==> src/rtl/light_monitor.sv <==
// Receiver for the traffic-light colour bus. It drives one-hot lamps, checks the
// sequence order and dwell times, and latches a sticky fault that flashes yellow.
module light_monitor #(
    parameter int unsigned MIN_GREEN    = 8,
    parameter int unsigned MIN_YELLOW   = 3,
    parameter int unsigned MIN_RED      = 6,
    parameter int unsigned BLINK_PERIOD = 4
) (
    input  logic       clk,
    input  logic       reset,
    input  logic [1:0] light_in,
    input  logic       clear,
    output logic       lamp_r,
    output logic       lamp_y,
    output logic       lamp_g,
    output logic       fault,
    output logic [1:0] fault_code,
    output logic [7:0] cycle_cnt
);

    localparam logic [1:0] Red     = 2'b00;
    localparam logic [1:0] Yellow  = 2'b01;
    localparam logic [1:0] Green   = 2'b10;
    localparam logic [1:0] Illegal = 2'b11;

    localparam logic [15:0] MinGreen  = 16'(MIN_GREEN);
    localparam logic [15:0] MinYellow = 16'(MIN_YELLOW);
    localparam logic [15:0] MinRed    = 16'(MIN_RED);
    localparam logic [15:0] BlinkLast = 16'(BLINK_PERIOD - 1);

    localparam logic [1:0] CodeIllegal = 2'd1;
    localparam logic [1:0] CodeOrder   = 2'd2;
    localparam logic [1:0] CodeDwell   = 2'd3;

    typedef enum logic [1:0] {StInit, StTrack, StFault} state_e;

    state_e      state_q, state_d;
    logic [1:0]  cur_q, cur_d;
    logic [15:0] dwell_q, dwell_d;
    logic [15:0] blink_q, blink_d;
    logic [2:0]  lamps_q, lamps_d;  // {r, y, g}
    logic        fault_q, fault_d;
    logic [1:0]  code_q, code_d;
    logic [7:0]  cnt_q, cnt_d;

    logic        enter;
    logic [1:0]  enter_code;

    function automatic logic [1:0] successor(input logic [1:0] c);
        case (c)
            Green:   successor = Yellow;
            Yellow:  successor = Red;
            Red:     successor = Green;
            default: successor = Illegal;
        endcase
    endfunction

    function automatic logic [15:0] min_dwell(input logic [1:0] c);
        case (c)
            Green:   min_dwell = MinGreen;
            Yellow:  min_dwell = MinYellow;
            default: min_dwell = MinRed;
        endcase
    endfunction

    function automatic logic [2:0] one_hot(input logic [1:0] c);
        case (c)
            Red:     one_hot = 3'b100;
            Yellow:  one_hot = 3'b010;
            Green:   one_hot = 3'b001;
            default: one_hot = 3'b000;
        endcase
    endfunction

    always_ff @(posedge clk) begin
        if (reset) begin
            state_q <= StInit;
            cur_q   <= Red;
            dwell_q <= '0;
            blink_q <= '0;
            lamps_q <= '0;
            fault_q <= 1'b0;
            code_q  <= '0;
            cnt_q   <= '0;
        end else begin
            state_q <= state_d;
            cur_q   <= cur_d;
            dwell_q <= dwell_d;
            blink_q <= blink_d;
            lamps_q <= lamps_d;
            fault_q <= fault_d;
            code_q  <= code_d;
            cnt_q   <= cnt_d;
        end
    end

    always_comb begin
        state_d    = state_q;
        cur_d      = cur_q;
        dwell_d    = dwell_q;
        blink_d    = blink_q;
        lamps_d    = lamps_q;
        fault_d    = fault_q;
        code_d     = code_q;
        cnt_d      = cnt_q;
        enter      = 1'b0;
        enter_code = '0;

        unique case (state_q)
            StInit: begin
                if (light_in == Illegal) begin
                    enter      = 1'b1;
                    enter_code = CodeIllegal;
                end else begin
                    state_d = StTrack;
                    cur_d   = light_in;
                    dwell_d = 16'd1;
                    lamps_d = one_hot(light_in);
                end
            end
            StTrack: begin
                if (light_in == cur_q) begin
                    if (dwell_q != 16'hffff) dwell_d = dwell_q + 16'd1;
                end else if (light_in == Illegal) begin
                    enter      = 1'b1;
                    enter_code = CodeIllegal;
                end else if (light_in != successor(cur_q)) begin
                    enter      = 1'b1;
                    enter_code = CodeOrder;
                end else if (dwell_q < min_dwell(cur_q)) begin
                    enter      = 1'b1;
                    enter_code = CodeDwell;
                end else begin
                    cur_d   = light_in;
                    dwell_d = 16'd1;
                    lamps_d = one_hot(light_in);
                    if (cur_q == Red) cnt_d = cnt_q + 8'd1;
                end
            end
            StFault: begin
                // The sample taken with clear is dropped; INIT looks from the next edge.
                if (clear) begin
                    state_d = StInit;
                    fault_d = 1'b0;
                    code_d  = '0;
                    lamps_d = '0;
                    dwell_d = '0;
                    blink_d = '0;
                end else if (blink_q == BlinkLast) begin
                    blink_d    = '0;
                    lamps_d[1] = ~lamps_q[1];
                end else begin
                    blink_d = blink_q + 16'd1;
                end
            end
            default: state_d = StInit;
        endcase

        if (enter) begin
            state_d = StFault;
            fault_d = 1'b1;
            code_d  = enter_code;
            lamps_d = 3'b010;
            blink_d = '0;
        end
    end

    always_comb begin
        lamp_r     = lamps_q[2];
        lamp_y     = lamps_q[1];
        lamp_g     = lamps_q[0];
        fault      = fault_q;
        fault_code = code_q;
        cycle_cnt  = cnt_q;
    end

endmodule

==> config.mk <==
export PLATFORM = asap7
export DESIGN_NAME = light_monitor
export DESIGN_NICKNAME = d
export VERILOG_FILES = /design/src/rtl/light_monitor.sv
export SDC_FILE = /design/constraint.sdc
export NUM_CORES = 1
export LEC_CHECK = 0
export BUFFER_PORTS_ARGS = -buffer_cell BUFx2_ASAP7_75t_R
export CAP_MARGIN = 15
export CORE_MARGIN = 2.5
export CORE_UTILIZATION = 40
export CORNER = TC
export CTS_BUF_LIST = BUFx16f_ASAP7_75t_R
export CTS_CLUSTER_DIAMETER = 30
export DETAILED_ROUTE_END_ITERATION = 10
export HOLD_SLACK_MARGIN = 2.0
export PLACE_DENSITY_LB_ADDON = 0.15
export SLEW_MARGIN = 0
export SYNTH_ARGS = -nofsm -noshare
export SYNTH_HDL_FRONTEND = slang
export SYNTH_SLANG_ARGS = --single-unit
==> constraint.sdc <==
# times in ps, capacitances in fF
create_clock -name clk -period 595 [get_ports clk]
set_clock_uncertainty 20 [all_clocks]
set_input_delay 119 -clock clk [delete_from_list [all_inputs] [get_ports clk]]
set_output_delay 119 -clock clk [all_outputs]
set_load 2 [all_outputs]
==> results of run 1 <==
critical path, cell delays in order:
cell                 delay [ps]
BUFx2_ASAP7_75t_R            26
XNOR2x2_ASAP7_75t_R          41
OR4x1_ASAP7_75t_R            74
NOR3x2_ASAP7_75t_R           41
NOR2x1_ASAP7_75t_R           35
OA211x2_ASAP7_75t_R          46
OA211x2_ASAP7_75t_R          32
layout by cell type, fill, tap and decap left out:
cell / n
OR3x2_ASAP7_75t_R: 1
AND2x2_ASAP7_75t_R: 16
AOI211x1_ASAP7_75t_R: 5
OR3x1_ASAP7_75t_R: 26
AO211x2_ASAP7_75t_R: 1
OA21x2_ASAP7_75t_R: 22
BUFx16f_ASAP7_75t_R: 5
INVx3_ASAP7_75t_R: 1
AOI21x1_ASAP7_75t_R: 9
DFFHQNx1_ASAP7_75t_R: 50
AND3x1_ASAP7_75t_R: 22
OA211x2_ASAP7_75t_R: 20
BUFx2_ASAP7_75t_R: 18
OAI21x1_ASAP7_75t_R: 13
NOR2x1_ASAP7_75t_R: 29
AND5x1_ASAP7_75t_R: 8
NAND2x1_ASAP7_75t_R: 9
OAI22x1_ASAP7_75t_R: 1
XOR2x2_ASAP7_75t_R: 5
OR4x1_ASAP7_75t_R: 13
AO31x2_ASAP7_75t_R: 3
OR5x1_ASAP7_75t_R: 7
INVx5_ASAP7_75t_R: 1
NOR3x1_ASAP7_75t_R: 1
OR2x2_ASAP7_75t_R: 9
BUFx3_ASAP7_75t_R: 4
AND3x2_ASAP7_75t_R: 1
AO221x1_ASAP7_75t_R: 4
AO21x1_ASAP7_75t_R: 30
AO32x1_ASAP7_75t_R: 3
INVx1_ASAP7_75t_R: 42
AND4x1_ASAP7_75t_R: 13
NOR3x2_ASAP7_75t_R: 1
XNOR2x2_ASAP7_75t_R: 3
layer usage:
| layer | global-route usage, % | share of wire (%) |
|---|---|---|
| M7 | 0 | 0 |
| M4 | 1.824 | 9.1 |
| M3 | 8.735 | 45 |
| M5 | 1.184 | 1.9 |
| M2 | 11.73 | 44 |
| M6 | 0 | 0 |
sequential cells by signal, summed over array words and instances (netlist names):
name and count:
blink_q 16, dwell_q 16, cycle_cnt 8, lamps_q 3, cur_q 2, fault_code 2
state_q 2, fault 1
metrics by stage:
stage / util, % / cell area, um^2
after floorplan: - / 47.39
after global placement: 43.14 / 49.06
after detailed placement: 43.14 / 49.06
after CTS: 44.71 / 50.84
after global routing: 44.71 / 50.84
final: 44.71 / 50.84
power by group:
group | internal [mW] | leakage (nW) | switching [mW]
Combinational | 0.0343 | 32.2 | 0.0383
Sequential | 0.108 | 11.0 | 0.00600
Clock | 0.0599 | 2.76 | 0.0397
Total | 0.202 | 46.0 | 0.0840
kinds of logic after synthesis:
family                    after synthesis
buffers and inverters                  72
DFF                                    50
xor gates and xnor gates                8
and+or+nand+nor                       156
AOI/OAI and AO/OA                     111
path summary, 6_finish.rpt:
kind | start | to | slack, ps | cells past startpoint
max | light_in[1] | dwell_q[13] | 191 | 7
min | cycle_cnt[4] | cycle_cnt[4] | 44 | 1
max reg2reg | blink_q[0] | blink_q[15] | 205 | 6
min reg2reg | cycle_cnt[4] | cycle_cnt[4] | 44 | 1
layout make-up:
type	count	area, um^2	area share (%)
clock buffers	5	1.604	3.155
well taps	78	2.274	4.474
repair buffers	22	1.662	3.269
flip-flops and latches	50	14.58	28.68
multi-input cells	275	28.71	56.47
inverters	42	1.837	3.613
clock inverters	2	0.1750	0.3441
==> results list, run 1 <==
* Status: finished clean
- In this run, distinct cell masters in the synthesized netlist total 32.
- Total length of routed wires: slightly below 1000 um
- Share of final-layout standard cells stronger than drive strength 1: about 28%
* Adder and majority gate portion of the synthesized area: 0%
* Gr ovfl total: 0
- Sum of M4 wire segment lengths after detailed routing: just over 90 um
* Routed wl M3: 443 um
- Post-synthesis xor/xnor area fraction: between 2 and 3%
* Setup violators final: 0
- Summing every instance area after synthesis gives 47.39 um^2.
- After Yosys synthesis, and, or, nand and nor cells account for 31.17% of the synthesized area.
* Diode insertion count for antenna repair: 0
- Biggest area consumer among synthesized cells: DFFHQNx1_ASAP7_75t_R
* Leakage power of the design: ~46 nW
- Half-perimeter wire length of the detailed placement result: 689.5 um
* Fraction of synthesized cell area taken by the top area cell type: 30.77%
- Avg WL per Cell: approximately 2.1 um
- Cells after synthesis: around 400
* Most frequent cells after synthesis: 50 x DFFHQNx1_ASAP7_75t_R, 42 x INVx1_ASAP7_75t_R, 30 x AO21x1_ASAP7_75t_R, 29 x NOR2x1_ASAP7_75t_R, 27 x BUFx2_ASAP7_75t_R
- Final nets: 401
- Number of vias after detailed routing: between 3000 and 4000
* Largest net degree at the start of global routing: 25
- Averaged over all synthesized cells, the footprint is 0.1194 um^2.
* Worst-path clk slew: between 10 and 15 ps
- For the final routed database, the setup TNS stands at 0 ps.
- Wire length of the first global-routing pass: 1598 um
* Slack of the critical path: 190.8 ps
- Area growth from synthesis to final layout: 7.292%
* Main area contributors after synthesis: DFFHQNx1_ASAP7_75t_R 31%, AO21x1_ASAP7_75t_R 5.5%, NOR2x1_ASAP7_75t_R 5.4%
- Mean number of vias per cell: roughly 7.5
* Worst Path Arrival: around 420 ps
- Residual DRC: 0
- DIE WIDTH: approximately 16 um
- The number of global-route vias before repair is roughly 3200.
* Skew-Pair Late Insertion Delay: 43 ps
* FFs w/ async S/R, synth: 0%
* Synthesis Warnings: 1
- Starting DRT DRC Count: around 120
* Class of the tightest hold or removal check: flip-flop to flip-flop
- The final number of max-transition violations was 0.
- Once layout is complete, the cells apart from fillers number ~470.
- Power per cell area: ~5600 mW/mm^2
- Once the floorplan was initialized, standard cells occupied 41.67% of the core.
- The floorplan step defined a core boundary enclosing approximately 110 um^2.
- VDD sags by at most approximately 2.3 mV.
- Number of hold violations in the final report: 0
- Hold is met by ~44 ps.
- Buffers placed on the I/O ports in this run total 18.
- In the post-synthesis netlist, the cell with the most instances is DFFHQNx1_ASAP7_75t_R.
- TritonCTS built the clock tree.
* Maximum level of the CTS H-tree: 2
- The number of nets handed over by synthesis was between 400 and 500.
* Total instance count after detailed placement: between 400 and 500
* # hold bufs at CTS: 0
- Clock tree synthesis inserted a total of 5 buffers.
- Largest fanout on the critical path: 10
* Ports placed on the boundary: 19
- TritonRoute pass-1 iters: 6
* DRT antenna net count: 0
- STA classifies the critical path startpoint as a primary input.
* Overall Global Routing Usage: around 4.8%
- Height of the chip: about 16 um
- Compound-Gate Fraction of Synth Area: 26.71%
- Post-CTS setup-driven buffer insertion count: 0
- Total power draw: around 0.29 mW
- Relative slew slack: between 50% and 60%
* Timing-limited maximum frequency: around 2.5 GHz
- The most used flip-flop cell after synthesis is DFFHQNx1_ASAP7_75t_R.
* Post-cts repair resize count: 0
- Max Root-Sink Buffers: 2
- Measured slew at the worst slew-check pin: roughly 150 ps
* Portion of the clock cycle consumed by the worst path in the final layout: between 60 and 70%
* # fillers: 590
- Timing analysis after detailed placement gives a worst setup slack of about 150 ps.
* M2 WL: 441 um
- The die covers ~250 um^2.
- Routability congestion estimate: about 0.53
- Number of sinks driven by the clock tree: 50
* Std-Cell Rows: 39
- In this run, synthesis produced a sequential element count of 50.
- Sequential-to-total area share from yosys stat: 30.77%
- Critical Setup Path Class: primary input to flip-flop
- Unrepaired setup endpoints after global routing: false
* Min Clock Period, post-route: ~400 ps
- Clock tree synthesis selected as its root buffer the cell BUFx16f_ASAP7_75t_R.
- Max-cap violations in this run came to 0.
- By area, the combinational part of the netlist is dominated by simple AND/OR/NAND/NOR gates.
- Crit end category: flip-flop
- Required @ worst endpoint: around 600 ps
Power figures use the tool's default switching activity.
==> inputs of run 2 (changes only) <==
clock period = 410 ps   (was 595 ps; I/O delays follow)
==> results list, run 2 (synthesis gave the netlist of run 1 again) <==
- TritonRoute pass-1 iters: 2
- Skew-Pair Late Insertion Delay: 42 ps
- Number of hold violations in the final report: 0
- The tool flagged a number of max-cap violations equal to 0.
- Largest net degree at the start of global routing: 25
- Area growth from synthesis to final layout: 9.846%
- Post-cts repair resize count: 0
- Maximum level of the CTS H-tree: 2
- Avg WL per Cell: about 2.1 um
- Wire length of the first global-routing pass: 1624 um
- Category of cells accounting for the largest share of critical-path delay: simple AND/OR/NAND/NOR gates
- Total instance count after detailed placement: about 480
- Of the cells placed in the final design, the portion with a size suffix greater than 1 is a little under a third.
- Worst Path Buf+Inv: 0
- The number of global-route vias before repair came to between 3000 and 4000.
- Gr ovfl total: 0
- The die covers between 200 and 300 um^2.
- Mean number of vias per cell: roughly 7.4
- Leaving out fill and tap cells, the most frequent cell in the layout is DFFHQNx1_ASAP7_75t_R.
- Buffers inserted during clock tree synthesis total 5.
* Class of the tightest hold or removal check: flip-flop to flip-flop
* Initial core utilization: 41.67%
- In this run the count of I/O pins placed on the die edge is 19.
* Master of the slowest instance on the critical path: DFFHQNx1_ASAP7_75t_R
* Cell-by-cell listing of the critical path: OR3x2 -> OR5x1 -> OR4x1 -> OR5x1 -> XOR2x2 -> AND3x2
- DRT antenna net count: 0
* Crit path capture: blink_q[15]
* Root buffer cell: BUFx16f_ASAP7_75t_R
- Minimum setup slack after placement: between 30 and 40 ps
- Critical Path Source: blink_q[1]
- Measured slew at the worst slew-check pin: slightly above 90 ps
* Slack of the critical path: between 30 and 40 ps
- Dividing the final minimum period by the clock period gives about nine tenths.
* Number of vias after detailed routing: ~3600
- Static timing analysis puts the maximum clock frequency at 2.669 GHz.
- Most frequent cell on the critical path: OR5x1_ASAP7_75t_R
- Min Clock Period, post-route: around 370 ps
- Number of buffers added on ports: 18
- Setup violations remaining at the end of the flow were counted as 0.
- Leakage power of the design: about 49 nW
* Sequential standard cell area: around 15 um^2
* DIE WIDTH: between 15 and 20 um
- Crit end category: flip-flop
- Area used by multi-input combinational logic: 28.71 um^2
- Worst r2r dst: blink_q[15]
- Power per cell area: between 8000 and 9000 mW/mm^2
- Commonest cells after routing, fill and taps aside: 50 x DFFHQNx1_ASAP7_75t_R, 42 x INVx1_ASAP7_75t_R, 30 x AO21x1_ASAP7_75t_R
- Stage delay of the slowest cell on the critical path: between 60 and 70 ps
- Once the clock tree was built, the setup fixing pass inserted 0 buffers.
- Max Root-Sink Buffers: 2
- The net count of the finished layout is 413.
- STA puts the critical path data arrival time at around 380 ps.
- Required @ worst endpoint: around 420 ps
- The repair_antennas step left the layout with diodes totalling 0.
* Relative slew slack: 71.72%
- Measured in cells, the most critical reg-to-reg path has a length of 6.
- Detailed placement ended at an HPWL of around 720 um.
* Flop2flop setup slack: 35 ps
* Overall Global Routing Usage: 4.943%
- Maximum vdd drop: approximately 5.5 mV
- Of all nets on the critical path, the largest fanout is 6.
- Floorplan Core Area: around 110 um^2
- Number of slew-limit violations in the final report: 0
- Worst-path clk slew: ~12 ps
- The congestion estimate from routability-driven global placement came to about 0.56.
- # fillers: just under 600
* RR Startpoint: blink_q[1]
- Post-route insts no fill: ~500
* Critical path launch point type: flip-flop
* Unrepaired setup endpoints after global routing: false
- The worst setup path is of the flip-flop to flip-flop kind.
- For this block, the initial DRC count from the detailed router was 132.
- # hold bufs at CTS: 0
* Clock tree from TritonCTS: done
* Height of the chip: 15.88 um
- Setup Total Neg Slack: 0 ps
- For this run, design rule violations remaining after detail routing come to 0.
* Crit path depth: 6
- Total length of routed wires: 1011 um
- The tree built by TritonCTS fans out to 50 sinks.
- The run finished with clean final reports.
- The initialized floorplan defines 39 standard-cell rows.
run 2: cell count changes in the layout (fill, tap and decap cells not counted), sizes merged:
cell and delta:
BUF +12, INV +1
run 2: cell type report:
class	count	share of cell area (%)
sequential	50	28.01
inverter	42	3.529
clock inverter	3	0.4202
timing repair buffer	34	5.434
multi-input combinational	275	55.15
clock buffer	5	3.081
tap	78	4.370
run 2: per-stage QoR:
| step | cell area (um^2) | total power, mW | hold WS, ps | utilization [%] |
|---|---|---|---|---|
| 2_1_floorplan | 47.39 | 0.2647 | 39.80 | - |
| 3_3_place_gp | 50.23 | 0.2796 | 44.14 | 44.17 |
| 3_5_place_dp | 50.23 | 0.2796 | 44.54 | 44.17 |
| 5_1_grt | 52.05 | 0.4343 | 45.99 | 45.77 |
| 4_1_cts | 52.05 | 0.4235 | 44.88 | 45.77 |
| 6_report | 52.05 | 0.4214 | 44.01 | 45.77 |
run 2: worst min-delay path by stage:
stage | from | endpoint | slack, ps | cells past startpoint
3_5_place_dp | cycle_cnt[4] | cycle_cnt[4] | 45 | 1
3_3_place_gp | cycle_cnt[4] | cycle_cnt[4] | 44 | 1
5_1_grt | cycle_cnt[4] | cycle_cnt[4] | 46 | 1
2_1_floorplan | cycle_cnt[4] | cycle_cnt[4] | 40 | 1
6_report | cycle_cnt[4] | cycle_cnt[4] | 44 | 1
4_1_cts | cycle_cnt[4] | cycle_cnt[4] | 45 | 1
run 2: per-layer routing:
layer,vias up,routed length [um],track usage (%)
M1,1443,-,-
M6,0,0,0
M3,155,429,8.413
M5,0,20,1.360
M2,1981,466,12.45
M4,13,94,1.981
M7,-,0,0
run 2: worst reg2reg max path: stages (launching register included):
cell and delay (ps):
DFFHQNx1_ASAP7_75t_R 64, OR3x2_ASAP7_75t_R 53, OR5x1_ASAP7_75t_R 56, OR4x1_ASAP7_75t_R 49, OR5x1_ASAP7_75t_R 56, XOR2x2_ASAP7_75t_R 37
AND3x2_ASAP7_75t_R 27
run 2: where the power goes:
group | internal [mW] | total, mW | switching (mW)
Sequential | 0.157 | 0.164 | 0.00668
Combinational | 0.0534 | 0.112 | 0.0591
Clock | 0.0871 | 0.145 | 0.0581
Total | 0.298 | 0.421 | 0.124
==> inputs of run 3 (changes only) <==
CTS_BUF_LIST = default   (was BUFx16f_ASAP7_75t_R)
clock period = 480 ps   (was 410 ps; I/O delays follow)
==> results list, run 3 (synthesis gave the netlist of run 1 again) <==
- Height of the chip: between 15 and 20 um
- Summing all placed instances gives a cell area of 49.21 um^2.
* # fillers: between 500 and 600
* Setup Total Neg Slack: 0 ps
- Setup repair after global routing left no endpoint under its margin.
* Post-CTS setup-driven buffer insertion count: 0
- Net switching power: between 0.09 and 0.1 mW
- Terminating pin of the worst hold path: cycle_cnt[4]
* Max Root-Sink Buffers: 2
- Number of sinks driven by the clock tree: 50
* Status: finished clean
- Required @ worst endpoint: 509 ps
- Min Clock Period, post-route: roughly 400 ps
- For the worst setup path, the data arrival time is around 420 ps.
* Area used by multi-input combinational logic: about 29 um^2
- Overall Global Routing Usage: ~4.8%
- In this run the tightest slew margin relative to its limit is 50.37%.
* M3 Use GR: roughly 8.3%
- Area growth from synthesis to final layout: 6.769%
- The critical path crosses 6 cells after its start point.
* Diode insertion count for antenna repair: 0
- Reg2Reg Depth: 6
* Most frequent standard cell in the layout excluding fill and tap cells: DFFHQNx1_ASAP7_75t_R
- Clock power frac: 31.0%
- Initial core utilization: about two fifths
- The detailed router placed 3581 vias in this run.
- Number of cells traversed by the worst hold path: 1
* Master of the slowest instance on the critical path: DFFHQNx1_ASAP7_75t_R
* Ports placed on the boundary: 19
- The total area inside the core boundary comes to 113.7 um^2.
* Via count of the first global-routing pass: around 3200
- Routability congestion estimate: about 0.54
* Root buffer cell: BUFx4_ASAP7_75t_R
- DIE WIDTH: roughly 16 um
- Commonest cells after routing, fill and taps aside: 50 x DFFHQNx1_ASAP7_75t_R, 42 x INVx1_ASAP7_75t_R, 30 x AO21x1_ASAP7_75t_R
- Clock tree from TritonCTS: done
- At the placement stage, the worst setup path has a slack of approximately 60 ps.
- Number of hold violations in the final report: 0
* Largest fanout on the critical path: 6
- During placement, the flow inserted port buffers numbering 18.
- The worst setup path is launched from a flip-flop.
* Logic pwr share: between 20% and 30%
* Category of cells accounting for the largest share of critical-path delay: simple AND/OR/NAND/NOR gates
- Setup violations remaining at the end of the flow were counted as 0.
* Worst Path Buf+Inv: 0
* Worst r2r dst: blink_q[15]
- Skew-Pair Late Insertion Delay: between 60 and 70 ps
- At the pin with the least slew margin, the transition time is 158.8 ps.
- Start point of the worst hold path: cycle_cnt[4]
* Timing-limited maximum frequency: between 2 and 3 GHz
- Maximum level of the CTS H-tree: 2
* Share of final-layout standard cells stronger than drive strength 1: between 20 and 30%
- Most frequent cell on the critical path: OR5x1_ASAP7_75t_R
- M2 GRT Util: about an eighth
- The startpoint identified for the worst register-to-register timing path is blink_q[0].
* Sequential standard cell area: about 15 um^2
- Walking the worst path, the cells encountered are OR3x2 -> OR5x1 -> OR4x1 -> OR5x1 -> XOR2x2 -> AND3x2.
- # hold bufs at CTS: 0
- Final nets: between 400 and 500
- Dividing the final minimum period by the clock period gives around 82%.
- The analysis attributes to cell leakage a power of around 46 nW.
* Maximum vdd drop: about 3 mV
- Residual DRC: 0
- Hold timing on the final database bottoms out at a slack of about 44 ps.
* Final instance area: a little over 50 um^2
- In this run the remaining antenna-violating nets after routing total 0.
* TritonCTS Buffers: 5
* Crit end category: flip-flop
- After layout, the worst setup slack is 84.36 ps.
* Internal: between 0.2 and 0.25 mW
* Avg WL per Cell: between 2 and 2.5 um
- Overall die area: 252.3 um^2
- Max-cap violations: 0
* Number of slew-limit violations in the final report: 0
* Critical Setup Path Class: flip-flop to flip-flop
- Gr ovfl total: 0
* Total length of routed wires: 990 um
* Post-cts repair resize count: 0
* Starting DRT DRC Count: 100
- Mean number of vias per cell: 7.539
* Worst-path clk slew: about 29 ps
- The worst register-to-register path has a setup slack of about 84 ps.
* Global-route M4 utilization: 1.965%
* Stage delay of the slowest cell on the critical path: roughly 69 ps
- Wire length of the first global-routing pass: approximately 1600 um
- Switching part of the total: about 29%
* Part of the power in registers: a little over two fifths
- In this run the core area contains 39 standard-cell rows.
- Half-perimeter wire length of the detailed placement result: about 690 um
- Power comes to roughly 0.33 mW.
- The tightest min-delay check is of the flip-flop to flip-flop type.
* Busiest layer in global routing: M2
- The first detailed-routing pass took 4 iterations.
* Power per cell area: ~6600 mW/mm^2
* Largest net degree at the start of global routing: 25
## run 3: routing by layer
metal	up-vias	share of wire [%]	routed length, um
M1	1420	-	-
M4	12	8.5	84
M6	0	0	0
M5	0	2.3	23
M7	-	0	0
M3	154	44	435
M2	1995	45	447
## run 3: through the flow
| stage | utilization [%] | std cells |
|---|---|---|
| floorplan | - | 397 |
| finish | 44.49 | 475 |
| global placement | 43.27 | 468 |
| CTS | 44.49 | 475 |
| global route | 44.49 | 475 |
| detailed placement | 43.27 | 468 |
## run 3: area by class of cell
| type | instances | share of cell area (%) |
|---|---|---|
| tap | 78 | 4.496 |
| clock buffer | 7 | 2.738 |
| sequential | 50 | 28.82 |
| multi-input combinational | 275 | 56.74 |
| inverter | 42 | 3.631 |
| timing repair buffer | 23 | 3.573 |
## run 3: power by group through the flow
stage	Combinational (mW)	Clock, mW	Sequential (mW)
after floorplan	0.0858	0	0.140
after global placement	0.0898	0	0.145
after detailed placement	0.0902	0	0.145
after CTS	0.0905	0.104	0.139
after global routing	0.0953	0.108	0.140
final	0.0899	0.103	0.139
## run 3: worst max-delay path by stage
stage,startpoint,to
after floorplan,light_in[1],dwell_q[14]
after global placement,light_in[1],cycle_cnt[4]
after detailed placement,light_in[1],cycle_cnt[4]
after CTS,blink_q[0],blink_q[15]
after global routing,blink_q[0],blink_q[15]
final,blink_q[0],blink_q[15]
